`config.mk`:
```
export PLATFORM = ihp-sg13g2
export DESIGN_NAME = seq_multiplier
export DESIGN_NICKNAME = d
export VERILOG_FILES = /design/src/rtl/seq_multiplier.sv
export SDC_FILE = /design/constraint.sdc
export NUM_CORES = 1
export LEC_CHECK = 0
export ABC_AREA = 1
export BUFFER_PORTS_ARGS = -buffer_cell sg13g2_buf_2
export CAP_MARGIN = 25
export CORE_MARGIN = 20
export CORE_UTILIZATION = 25
export DETAILED_ROUTE_END_ITERATION = 8
export HOLD_SLACK_MARGIN = 0.1
export PLACE_DENSITY = 0.53
export SETUP_SLACK_MARGIN = 0.1
export SLEW_MARGIN = 0
export SYNTH_ARGS = -nofsm -noshare
export SYNTH_HDL_FRONTEND = slang
export SYNTH_SLANG_ARGS = --single-unit
```
`constraint.sdc`:
```
create_clock -name clk -period 2.2 [get_ports clk]
set_input_delay 0.44 -clock clk [delete_from_list [all_inputs] [get_ports clk]]
set_output_delay 0.44 -clock clk [all_outputs]
set_load 0.005 [all_outputs]
```
`src/rtl/seq_multiplier.sv`:
```
// Iterative shift-add multiplier: one pass through the shared 32-bit adder per cycle, 64-bit product.
// Optional two's-complement support is built when SEQ_MULT_SIGNED_EN is defined.
module seq_multiplier #(
  parameter int unsigned WIDTH = 32
) (
  input  logic               clk,
  input  logic               reset,
  input  logic               start,
  input  logic               is_signed,
  input  logic [WIDTH-1:0]   a,
  input  logic [WIDTH-1:0]   b,
  output logic               busy,
  output logic               done,
  output logic [2*WIDTH-1:0] product
);

  localparam int unsigned PW = 2 * WIDTH;
  localparam int unsigned CW = $clog2(WIDTH);
  localparam logic [CW-1:0] LAST = CW'(WIDTH - 1);

`ifdef SEQ_MULT_SIGNED_EN
  typedef enum logic [1:0] {
    S_IDLE = 2'd0,
    S_RUN  = 2'd1,
    S_DONE = 2'd2,
    S_FIX  = 2'd3
  } state_t;
`else
  typedef enum logic [1:0] {
    S_IDLE = 2'd0,
    S_RUN  = 2'd1,
    S_DONE = 2'd2
  } state_t;
`endif

  state_t           state, state_n;
  logic [WIDTH-1:0] m, hi, lo;
  logic [CW-1:0]    cnt;
  logic [WIDTH-1:0] add_b, sum;
  logic             cout;
  logic [WIDTH-1:0] hi_step, lo_step;
  logic [WIDTH-1:0] m_load, lo_load;
  logic [PW-1:0]    result;

  // Shared adder in add mode; its carry-out is shifted into hi so no product bit is lost.
  always_comb begin
    add_b         = lo[0] ? m : '0;
    {cout, sum}   = {1'b0, hi} + {1'b0, add_b};
    hi_step       = {cout, sum[WIDTH-1:1]};
    lo_step       = {sum[0], lo[WIDTH-1:1]};
  end

`ifdef SEQ_MULT_SIGNED_EN
  logic          neg, neg_load;
  logic [PW-1:0] fix_val;

  // Operand magnitudes and the final negate use dedicated incrementers, not the shared adder.
  always_comb begin
    m_load   = (is_signed && a[WIDTH-1]) ? (~a + WIDTH'(1)) : a;
    lo_load  = (is_signed && b[WIDTH-1]) ? (~b + WIDTH'(1)) : b;
    neg_load = is_signed && (a[WIDTH-1] ^ b[WIDTH-1]) && (a != '0) && (b != '0);
    fix_val  = ~{hi, lo} + PW'(1);
    result   = (state == S_FIX) ? fix_val : {hi_step, lo_step};
  end
`else
  logic unused_is_signed;
  assign unused_is_signed = is_signed;
  assign m_load  = a;
  assign lo_load = b;
  assign result  = {hi_step, lo_step};
`endif

  always_ff @(posedge clk) begin
    if (reset) state <= S_IDLE;
    else       state <= state_n;
  end

  always_comb begin
    state_n = state;
    case (state)
      S_IDLE: if (start) state_n = S_RUN;
      S_RUN: begin
        if (cnt == LAST) begin
`ifdef SEQ_MULT_SIGNED_EN
          state_n = neg ? S_FIX : S_DONE;
`else
          state_n = S_DONE;
`endif
        end
      end
`ifdef SEQ_MULT_SIGNED_EN
      S_FIX:  state_n = S_DONE;
`endif
      S_DONE: state_n = S_IDLE;
      default: state_n = S_IDLE;
    endcase
  end

  // Datapath and registered outputs, steered by the current/next state.
  always_ff @(posedge clk) begin
    if (reset) begin
      busy    <= 1'b0;
      done    <= 1'b0;
      product <= '0;
      cnt     <= '0;
      m       <= '0;
      hi      <= '0;
      lo      <= '0;
`ifdef SEQ_MULT_SIGNED_EN
      neg     <= 1'b0;
`endif
    end else begin
      busy <= (state_n != S_IDLE);
      done <= (state_n == S_DONE);
      if (state_n == S_DONE) product <= result;
      case (state)
        S_IDLE: begin
          if (start) begin
            m   <= m_load;
            hi  <= '0;
            lo  <= lo_load;
            cnt <= '0;
`ifdef SEQ_MULT_SIGNED_EN
            neg <= neg_load;
`endif
          end
        end
        S_RUN: begin
          hi  <= hi_step;
          lo  <= lo_step;
          cnt <= cnt + CW'(1);
        end
`ifdef SEQ_MULT_SIGNED_EN
        S_FIX: {hi, lo} <= fix_val;
`endif
        default: ;
      endcase
    end
  end

endmodule

```
==> results.json, run 1 <==
{
  "multi_input_comb_area_um2": 6240,
  "critPathSlowestCell": "dfrbpq_2",
  "hp-class": "primary input to flip-flop",
  "critPathLaunchType": "flip-flop",
  "ys_ff_latch": 168,
  "fin_ws_ns": -0.605,
  "io_pins": 134,
  "power_density_nw_per_um2": 375,
  "cts_tree": "done",
  "metal3_usage_pct": 8.69,
  "crit_family": "buffers and inverters",
  "layout.nets": 1648,
  "num_vias": 8154,
  "p_leak_uw": 2.60,
  "first_global_vias": 8538,
  "grt_start_max_net_pins": 17,
  "remaining_drc_errors": 0,
  "path_common_cell": "buf_1",
  "finalSetupViolCount": 38,
  "num_tap_cells": 0,
  "num-fill-cells": 4098,
  "numCtsBuffers": 49,
  "netlist_instances": 1026,
  "total_power_uw": 7950,
  "slowest_delay_ns": 0.20,
  "initial_utilization_pct": 25.5,
  "grtUsagemetal4_pct": 0.127,
  "required_ns": 2.44,
  "rows": 65,
  "max_freq_mhz": 356,
  "drv_cap": 0,
  "vdd_drop_max_uv": 6570,
  "critPathKind": "flip-flop to flip-flop",
  "drv_fanout": 1,
  "clock-sinks": 168,
  "setup-tns-final_ns": -9.79,
  "synth_cell_types": 26,
  "hold_violations": 0,
  "port_buffers": 132,
  "crit_path_end_kind": "flip-flop",
  "register_area_um2": 8230,
  "place_hpwl_um": 28400,
  "worstPathArrival_ns": 3.05,
  "min_period_over_period_pct": 128,
  "cp_num_buf_inv": 27,
  "worstMarginPinSlew_ns": 0.309,
  "grt_pass1_wl_um": 56900,
  "violations": "fanout limit, setup timing",
  "drt_pass1_iterations": 5,
  "vias_per_cell": 5.14,
  "clk_latency_ns": 0.38,
  "period_minus_slack_ns": 2.81,
  "syn-cell-area_um2": 15700,
  "rsz0062_at_grt": "true",
  "die-area_um2": 84300,
  "gp_congestion": 0.479,
  "cts-root-buf": "buf_8",
  "final_common_cell": "buf_1",
  "wl_per_cell_um": 23.6,
  "syn2layout_area_growth_pct": 35.2,
  "drt_iter0_markers": 328,
  "mostFrequentLayoutCells": "buf_1 (243), tiehi (168), dfrbpq_1 (167)",
  "maxSlewViolCount": 0,
  "use_metal2_pct": 15.0,
  "path_clk_slew_ns": 0.03,
  "wl_um": 37400,
  "busiest_layer": "Metal2",
  "postRouteAntennaNets": 0,
  "cts_buffer_depth": 3,
  "dieWidth_um": 290,
  "synth.avg_cell_area_um2": 15.3,
  "num_antenna_cells": 0,
  "status": "complete, but fails checks",
  "utilization_pct": 34.5,
  "layout-drive-gt1-share_pct": 17.3,
  "grt_overflow_total": 0,
  "htreeDepth": 5,
  "coreArea_um2": 61400,
  "gr-usage-all-layers_pct": 5.78,
  "yosys_warnings": 1,
  "fp.dieH_um": 290,
  "yosysSeqAreaShare_pct": 52.5,
  "relSlewSlack_pct": 87.7,
  "clock_skew_ns": 0.0109,
  "antenna_found_initial": 0,
  "critical_path.max_fanout": 5
}
-- what timing repair did --
action,in CTS,in global routing
hold buffers,0,0
gates cloned,0,0
pin swaps,2,7
endpoints found under the setup margin,28,40
setup buffers,86,4
gates resized for setup,9,18
-- worst paths after layout --
| check | from | end | slack, ns | depth (start not counted) |
|---|---|---|---|---|
| setup / recovery | lo[0] | hi[1] | -0.61 | 32 |
| hold / removal | reset | state[1] | 0.25 | 2 |
| setup reg to reg | lo[0] | hi[1] | -0.61 | 32 |
| hold reg to reg | product[14] | product[14] | 0.29 | 2 |
-- registers in the layout, indices dropped and copies added (netlist names) --
| register | cells |
|---|---|
| lo | 32 |
| busy | 1 |
| state | 2 |
| m | 32 |
| cnt | 5 |
| product | 64 |
| hi | 32 |
-- report_power, final --
group | switching (uW) | internal, uW
Combinational | 296 | 147
Clock | 1040 | 2170
Sequential | 32.4 | 4260
-- layout make-up --
class,instances,area share (%)
flip-flops and latches,168,38.8
multi-input cells,657,29.4
repair buffers,403,15.2
clock buffers,49,7.10
tie cells,168,5.75
inverters,133,3.42
clock inverters,8,0.205
-- cell families (layout without fill, tap and decap cells) --
family,Yosys count,in the layout,share of synthesized area (%)
AND/OR/NAND/NOR,323,323,17.7
XOR/XNOR,29,29,2.69
flip-flops,168,168,52.5
AO/OA/AOI/OAI,305,305,19.0
buffers and inverters,200,593,8.08
other,1,168,0.0463
-- through the flow --
| step | setup slack, ns | std cells | area [um^2] | hold WS, ns |
|---|---|---|---|---|
| 4_1_cts | -0.201 | 1582 | 21100 | 0.215 |
| 5_1_grt | -0.802 | 1586 | 21200 | 0.217 |
| 3_3_place_gp | -0.238 | 1439 | 18900 | 0.284 |
| 3_5_place_dp | -0.244 | 1439 | 18900 | 0.287 |
| 6_report | -0.605 | 1586 | 21200 | 0.248 |
| 2_1_floorplan | -0.104 | 1193 | 16900 | 0.266 |
-- cells in the mapped netlist --
master | count | area [um^2]
xor2_1 | 13 | 189
buf_1 | 59 | 428
nand3_1 | 66 | 599
nand2_2 | 43 | 468
a221oi_1 | 34 | 494
nand2b_1 | 32 | 290
a21oi_1 | 113 | 1030
buf_2 | 6 | 54.4
and2_1 | 3 | 27.2
a22oi_1 | 3 | 32.5
dfrbpq_1 | 168 | 8230
nand2_1 | 108 | 784
nor2_2 | 1 | 10.9
nand2b_2 | 3 | 43.5
buf_4 | 1 | 14.5
buf_16 | 1 | 45.4
tiehi | 1 | 7.26
nor3_1 | 20 | 181
nor2_1 | 39 | 283
and3_1 | 2 | 25.4
xnor2_1 | 16 | 232
a21oi_2 | 3 | 43.5
nor2b_1 | 6 | 54.4
inv_1 | 133 | 724
o21ai_1 | 150 | 1360
a21o_1 | 2 | 25.4
-- metal layers --
| layer | up-vias | wire length (um) |
|---|---|---|
| Metal1 | 4489 | - |
| Metal2 | 3564 | 21400 |
| Metal3 | 99 | 15100 |
| Metal4 | 2 | 895 |
| Metal5 | - | 0 |
No activity file was read; power rests on OpenSTA's default activity.
==> run 2, diff against run 1 <==
--- a/config.mk
+++ b/config.mk
@@ -14,6 +14,7 @@
 export HOLD_SLACK_MARGIN = 0.1
 export PLACE_DENSITY = 0.53
 export SETUP_SLACK_MARGIN = 0.1
+export SKIP_LAST_GASP = 1
 export SLEW_MARGIN = 0
 export SYNTH_ARGS = -nofsm -noshare
 export SYNTH_HDL_FRONTEND = slang
==> run 2 against run 1 <==
  * Cell count unchanged
  * Register-to-register slack is essentially flat
  * The run still ends with fanout limit, setup timing unresolved
  * Clock-buffer cell count did not move
  * Fmax up 0.29%
  * Sequential share of layout area hardly changed
  * Non-clock buffer count is the same
  * Die area unchanged
  * Critical path type unchanged
  * Critical endpoint unchanged
  * Clock skew hardly changed
  * Core utilization is essentially flat
==> results.json, run 2 (synthesized netlist as in run 1, its figures left out) <==
{
  "place_hpwl_um": 28400,
  "max_freq_mhz": 358,
  "rsz0062_at_grt": "true",
  "clock-sinks": 168,
  "num_tap_cells": 0,
  "drt_pass1_iterations": 5,
  "seqPwrFrac_pct": 54.0,
  "rows": 65,
  "grt_overflow_total": 0,
  "port_buffers": 132,
  "largest_register_ffs": 64,
  "critPathSlowestCell": "dfrbpq_2",
  "p_clk_share_pct": 40.4,
  "top_register": "product",
  "crit_path_end_kind": "flip-flop",
  "status": "complete, but fails checks",
  "worstPathArrival_ns": 3.04,
  "syn2layout_area_growth_pct": 35.1,
  "power_density_nw_per_um2": 376,
  "critPathKind": "flip-flop to flip-flop",
  "layout-drive-gt1-share_pct": 16.9,
  "numCtsBuffers": 49,
  "worstMarginPinSlew_ns": 0.308,
  "htreeDepth": 5,
  "layout.nets": 1648,
  "slowest_delay_ns": 0.20,
  "path_clk_slew_ns": 0.03,
  "num_vias": 8161,
  "maxSlewViolCount": 0,
  "hold_violations": 0,
  "wirelength_metal2_um": 21100,
  "drt_iter0_markers": 311,
  "coreArea_um2": 61400,
  "drv_fanout": 1,
  "initial_utilization_pct": 25.5,
  "num_antenna_cells": 0,
  "dp.cells": 1439,
  "violations": "fanout limit, setup timing",
  "cts_buffer_depth": 3,
  "grt_start_max_net_pins": 17,
  "drv_cap": 0,
  "hold_buffers": 0,
  "metal4WireLength_um": 1180,
  "hp-class": "primary input to flip-flop",
  "critPathLaunchType": "flip-flop",
  "fin_ws_ns": -0.597,
  "combPwrFrac_pct": 5.6,
  "wl_um": 37400,
  "antenna_found_initial": 0,
  "p_leak_uw": 2.60,
  "setup-tns-final_ns": -9.73,
  "gp_congestion": 0.479,
  "vias_per_cell": 5.15,
  "mostFrequentLayoutCells": "buf_1 (248), tiehi (168), dfrbpq_1 (167)",
  "crit_family": "buffers and inverters",
  "finalSetupViolCount": 38,
  "p_int_uw": 6580,
  "required_ns": 2.44,
  "path_common_cell": "buf_1",
  "cts-root-buf": "buf_8",
  "min_period_over_period_pct": 127,
  "io_pins": 134,
  "final_common_cell": "buf_1",
  "dr_wl_metal3_um": 15100,
  "cts_tree": "done",
  "remaining_drc_errors": 0,
  "power_switching_uw": 1370,
  "finalNonFillerCells": 1586,
  "die-area_um2": 84300,
  "dieWidth_um": 290,
  "grt_pass1_wl_um": 56900,
  "swShare_pct": 17.3,
  "num-fill-cells": 4103,
  "vdd_drop_max_uv": 6580,
  "postRouteAntennaNets": 0,
  "cp_num_buf_inv": 27,
  "fp.dieH_um": 290,
  "first_global_vias": 8540,
  "critical_path.max_fanout": 5,
  "period_minus_slack_ns": 2.80,
  "relSlewSlack_pct": 87.7,
  "clock_skew_ns": 0.0109,
  "gr-usage-all-layers_pct": 5.78,
  "wl_per_cell_um": 23.6,
  "clk_latency_ns": 0.38
}
[run 2: cell count changes in the layout (fill, tap and decap cells not counted)]
cell,delta
buf_1,+5
a21oi_1,+2
buf_2,-5
a21oi_2,-2
[run 2: final cells by class]
cell class                      count  area (um^2)  share of cell area (%)
Timing Repair Buffer              403         3220                    15.2
Multi-Input combinational cell    657         6230                    29.4
Tie cell                          168         1220                    5.76
Clock inverter                      8         43.5                   0.206
Sequential cell                   168         8230                    38.9
Inverter                          133          726                    3.43
Clock buffer                       49         1500                    7.10
[run 2: layer usage]
metal | vias up | part of all wire [%] | GRT usage (%)
Metal1 | 4489 | - | -
Metal2 | 3567 | 56 | 15.0
Metal3 | 105 | 40 | 8.69
Metal4 | 0 | 3.2 | 0.127
Metal5 | - | 0 | 0
[run 2: metrics by stage]
stage | setup slack (ns) | area, um^2 | total power (uW) | hold WS [ns] | util [%]
floorplan | -0.104 | 16900 | 4590 | 0.266 | -
global placement | -0.238 | 18900 | 4770 | 0.284 | 30.8
detailed placement | -0.244 | 18900 | 4770 | 0.287 | 30.8
CTS | -0.201 | 21100 | 8010 | 0.215 | 34.4
global route | -0.803 | 21200 | 8220 | 0.217 | 34.5
finish | -0.597 | 21200 | 7950 | 0.248 | 34.5
[run 2: worst paths after layout]
path                                  start           to  slack, ns  cells past startpoint
worst min register to register  product[14]  product[14]       0.29                      2
worst max-delay path                  lo[0]        hi[1]      -0.60                     32
worst min-delay path                  reset     state[1]       0.25                      2
worst max register to register        lo[0]        hi[1]      -0.60                     32
[run 2: worst reg2reg max path, delay by kind of cell (launching register included)]
kind,cells,stage delay [ns]
XOR/XNOR,1,0.13
buffers and inverters,27,1.95
AO/OA/AOI/OAI,2,0.23
flip-flops,1,0.20
AND/OR/NAND/NOR,2,0.19
[run 2: power by group through the flow]
stage	combinational (uW)	clock [uW]	sequential (uW)
final	443	3210	4300
after CTS	444	3270	4300
after global routing	504	3410	4300
after floorplan	268	0	4320
after global placement	435	0	4330
after detailed placement	440	0	4330
[run 2: timing repair]
item,4_1_cts,5_1_grt
gates resized for setup,8,12
setup buffers,86,4
endpoints found under the setup margin,28,40
pin swaps,2,7
hold endpoints to repair,0,0
==> run 3, diff against run 2 <==
--- a/config.mk
+++ b/config.mk
@@ -12,7 +12,7 @@
 export CORE_UTILIZATION = 25
 export DETAILED_ROUTE_END_ITERATION = 8
 export HOLD_SLACK_MARGIN = 0.1
-export PLACE_DENSITY = 0.53
+export PLACE_DENSITY = 0.42
 export SETUP_SLACK_MARGIN = 0.1
 export SKIP_LAST_GASP = 1
 export SLEW_MARGIN = 0
==> run 3 against run 2 <==
  * The flow still finishes with violations (fanout limit, setup timing)
  * Global-route usage about the same
  * Final area increased by 0.45%
  * Highest routed layer unchanged
  * First-iteration DRC count is 26% lower
  * Die area unchanged
  * Fmax rose by 13%
  * Critical path depth is the same
  * Via count fell by 2.4%
==> results.json, run 3 (synthesized netlist as in run 1, its figures left out) <==
{
  "slowest_delay_ns": 0.21,
  "worstPathArrival_ns": 2.74,
  "coreArea_um2": 61400,
  "hold_violations": 0,
  "worstMarginPinSlew_ns": 0.292,
  "power_density_nw_per_um2": 375,
  "setup-tns-final_ns": -6.92,
  "path_clk_slew_ns": 0.03,
  "mostFrequentLayoutCells": "buf_1 (244), tiehi (168), dfrbpq_1 (167)",
  "drt_iter0_markers": 231,
  "pre_cts_ws_ns": -0.269,
  "cts_buffer_depth": 3,
  "status": "complete, but fails checks",
  "num_vias": 7969,
  "dieWidth_um": 290,
  "vias_per_cell": 5.02,
  "post_dp_cell_area_um2": 19000,
  "io_pins": 134,
  "critical_path.max_fanout": 7,
  "initial_utilization_pct": 25.5,
  "cts_tree": "done",
  "rsz0062_at_grt": "true",
  "port_buffers": 132,
  "period_minus_slack_ns": 2.48,
  "top_register": "product",
  "required_ns": 2.46,
  "p_leak_uw": 2.58,
  "syn2layout_area_growth_pct": 35.7,
  "vdd_drop_max_uv": 7190,
  "wl_um": 36700,
  "layout-drive-gt1-share_pct": 17.9,
  "critPathSlowestCell": "dfrbpq_2",
  "clock-sinks": 168,
  "grt_start_max_net_pins": 17,
  "wl_per_cell_um": 23.1,
  "r2r_cells": 32,
  "violations": "fanout limit, setup timing",
  "clock_skew_ns": 0.00718,
  "cts-root-buf": "buf_8",
  "max_freq_mhz": 404,
  "die-area_um2": 84300,
  "clk_latency_ns": 0.38,
  "min_period_over_period_pct": 113,
  "hp-class": "primary input to flip-flop",
  "grt_overflow_total": 0,
  "grt_pass1_wl_um": 56500,
  "postLayoutCellArea_um2": 21300,
  "drv_fanout": 1,
  "drt_pass1_iterations": 4,
  "remaining_drc_errors": 0,
  "layout.nets": 1651,
  "num_antenna_cells": 0,
  "place_hpwl_um": 28300,
  "critPathKind": "flip-flop to flip-flop",
  "numCtsBuffers": 49,
  "antenna_found_initial": 0,
  "largest_register_ffs": 64,
  "htreeDepth": 5,
  "gr-usage-all-layers_pct": 5.80,
  "first_global_vias": 8470,
  "maxSlewViolCount": 0,
  "critPathLaunchType": "flip-flop",
  "num_tap_cells": 0,
  "gp_congestion": 0.486,
  "worstHoldPathCells": 3,
  "rows": 65,
  "final_common_cell": "buf_1",
  "hold_ws_ns": 0.257,
  "fp.dieH_um": 290,
  "drv_cap": 0,
  "path_common_cell": "buf_1",
  "crit_path_end_kind": "flip-flop",
  "relSlewSlack_pct": 88.4,
  "finalSetupViolCount": 39,
  "fin_ws_ns": -0.277,
  "r2r_slack_ns": -0.28,
  "postRouteAntennaNets": 0
}
-- run 3: changes by cell type in the layout (fill, tap and decap cells not counted), sizes merged --
cell  previous run  this run
buf            452       455
-- run 3: worst paths after layout --
path | from | to
worst max-delay path | lo[0] | product[42]
worst max register to register | lo[0] | product[42]
worst min register to register | m[31] | m[31]
worst min-delay path | a[30] | m[30]
-- run 3: stage by stage --
step	utilization [%]	instances	total power [uW]
final	34.6	1589	7970
after CTS	34.3	1577	8060
after floorplan	-	1193	4590
after global routing	34.6	1589	8270
after detailed placement	30.9	1449	4770
after global placement	30.9	1449	4770
-- run 3: layout make-up --
type	count	area [um^2]
fillers	4166	40200
flip-flops and latches	168	8230
multi-input cells	657	6270
repair buffers	406	3270
clock buffers	49	1500
tie cells	168	1220
inverters	133	728
clock inverters	8	43.5
-- run 3: worst max-delay path, delay by kind of cell (launching register included) --
family | cells | cell delay (ns)
AO/OA/AOI/OAI | 1 | 0.05
XOR/XNOR | 1 | 0.13
buffers and inverters | 20 | 1.40
flip-flops | 1 | 0.21
AND/OR/NAND/NOR | 10 | 0.57
-- run 3: report_power, final --
part	internal, uW	switching [uW]
logic	153	291
clock network	2170	1050
registers	4260	30.5
-- run 3: what timing repair did --
action,in CTS,in global routing
pin swaps,2,11
gates resized for setup,13,16
hold buffers,0,0
endpoints found under the setup margin,26,45
setup buffers,71,12
-- run 3: routing by layer --
metal	global-route usage, %	wire [um]
Metal2	14.4	20600
Metal3	9.31	15900
Metal4	0	214
Metal5	0	0
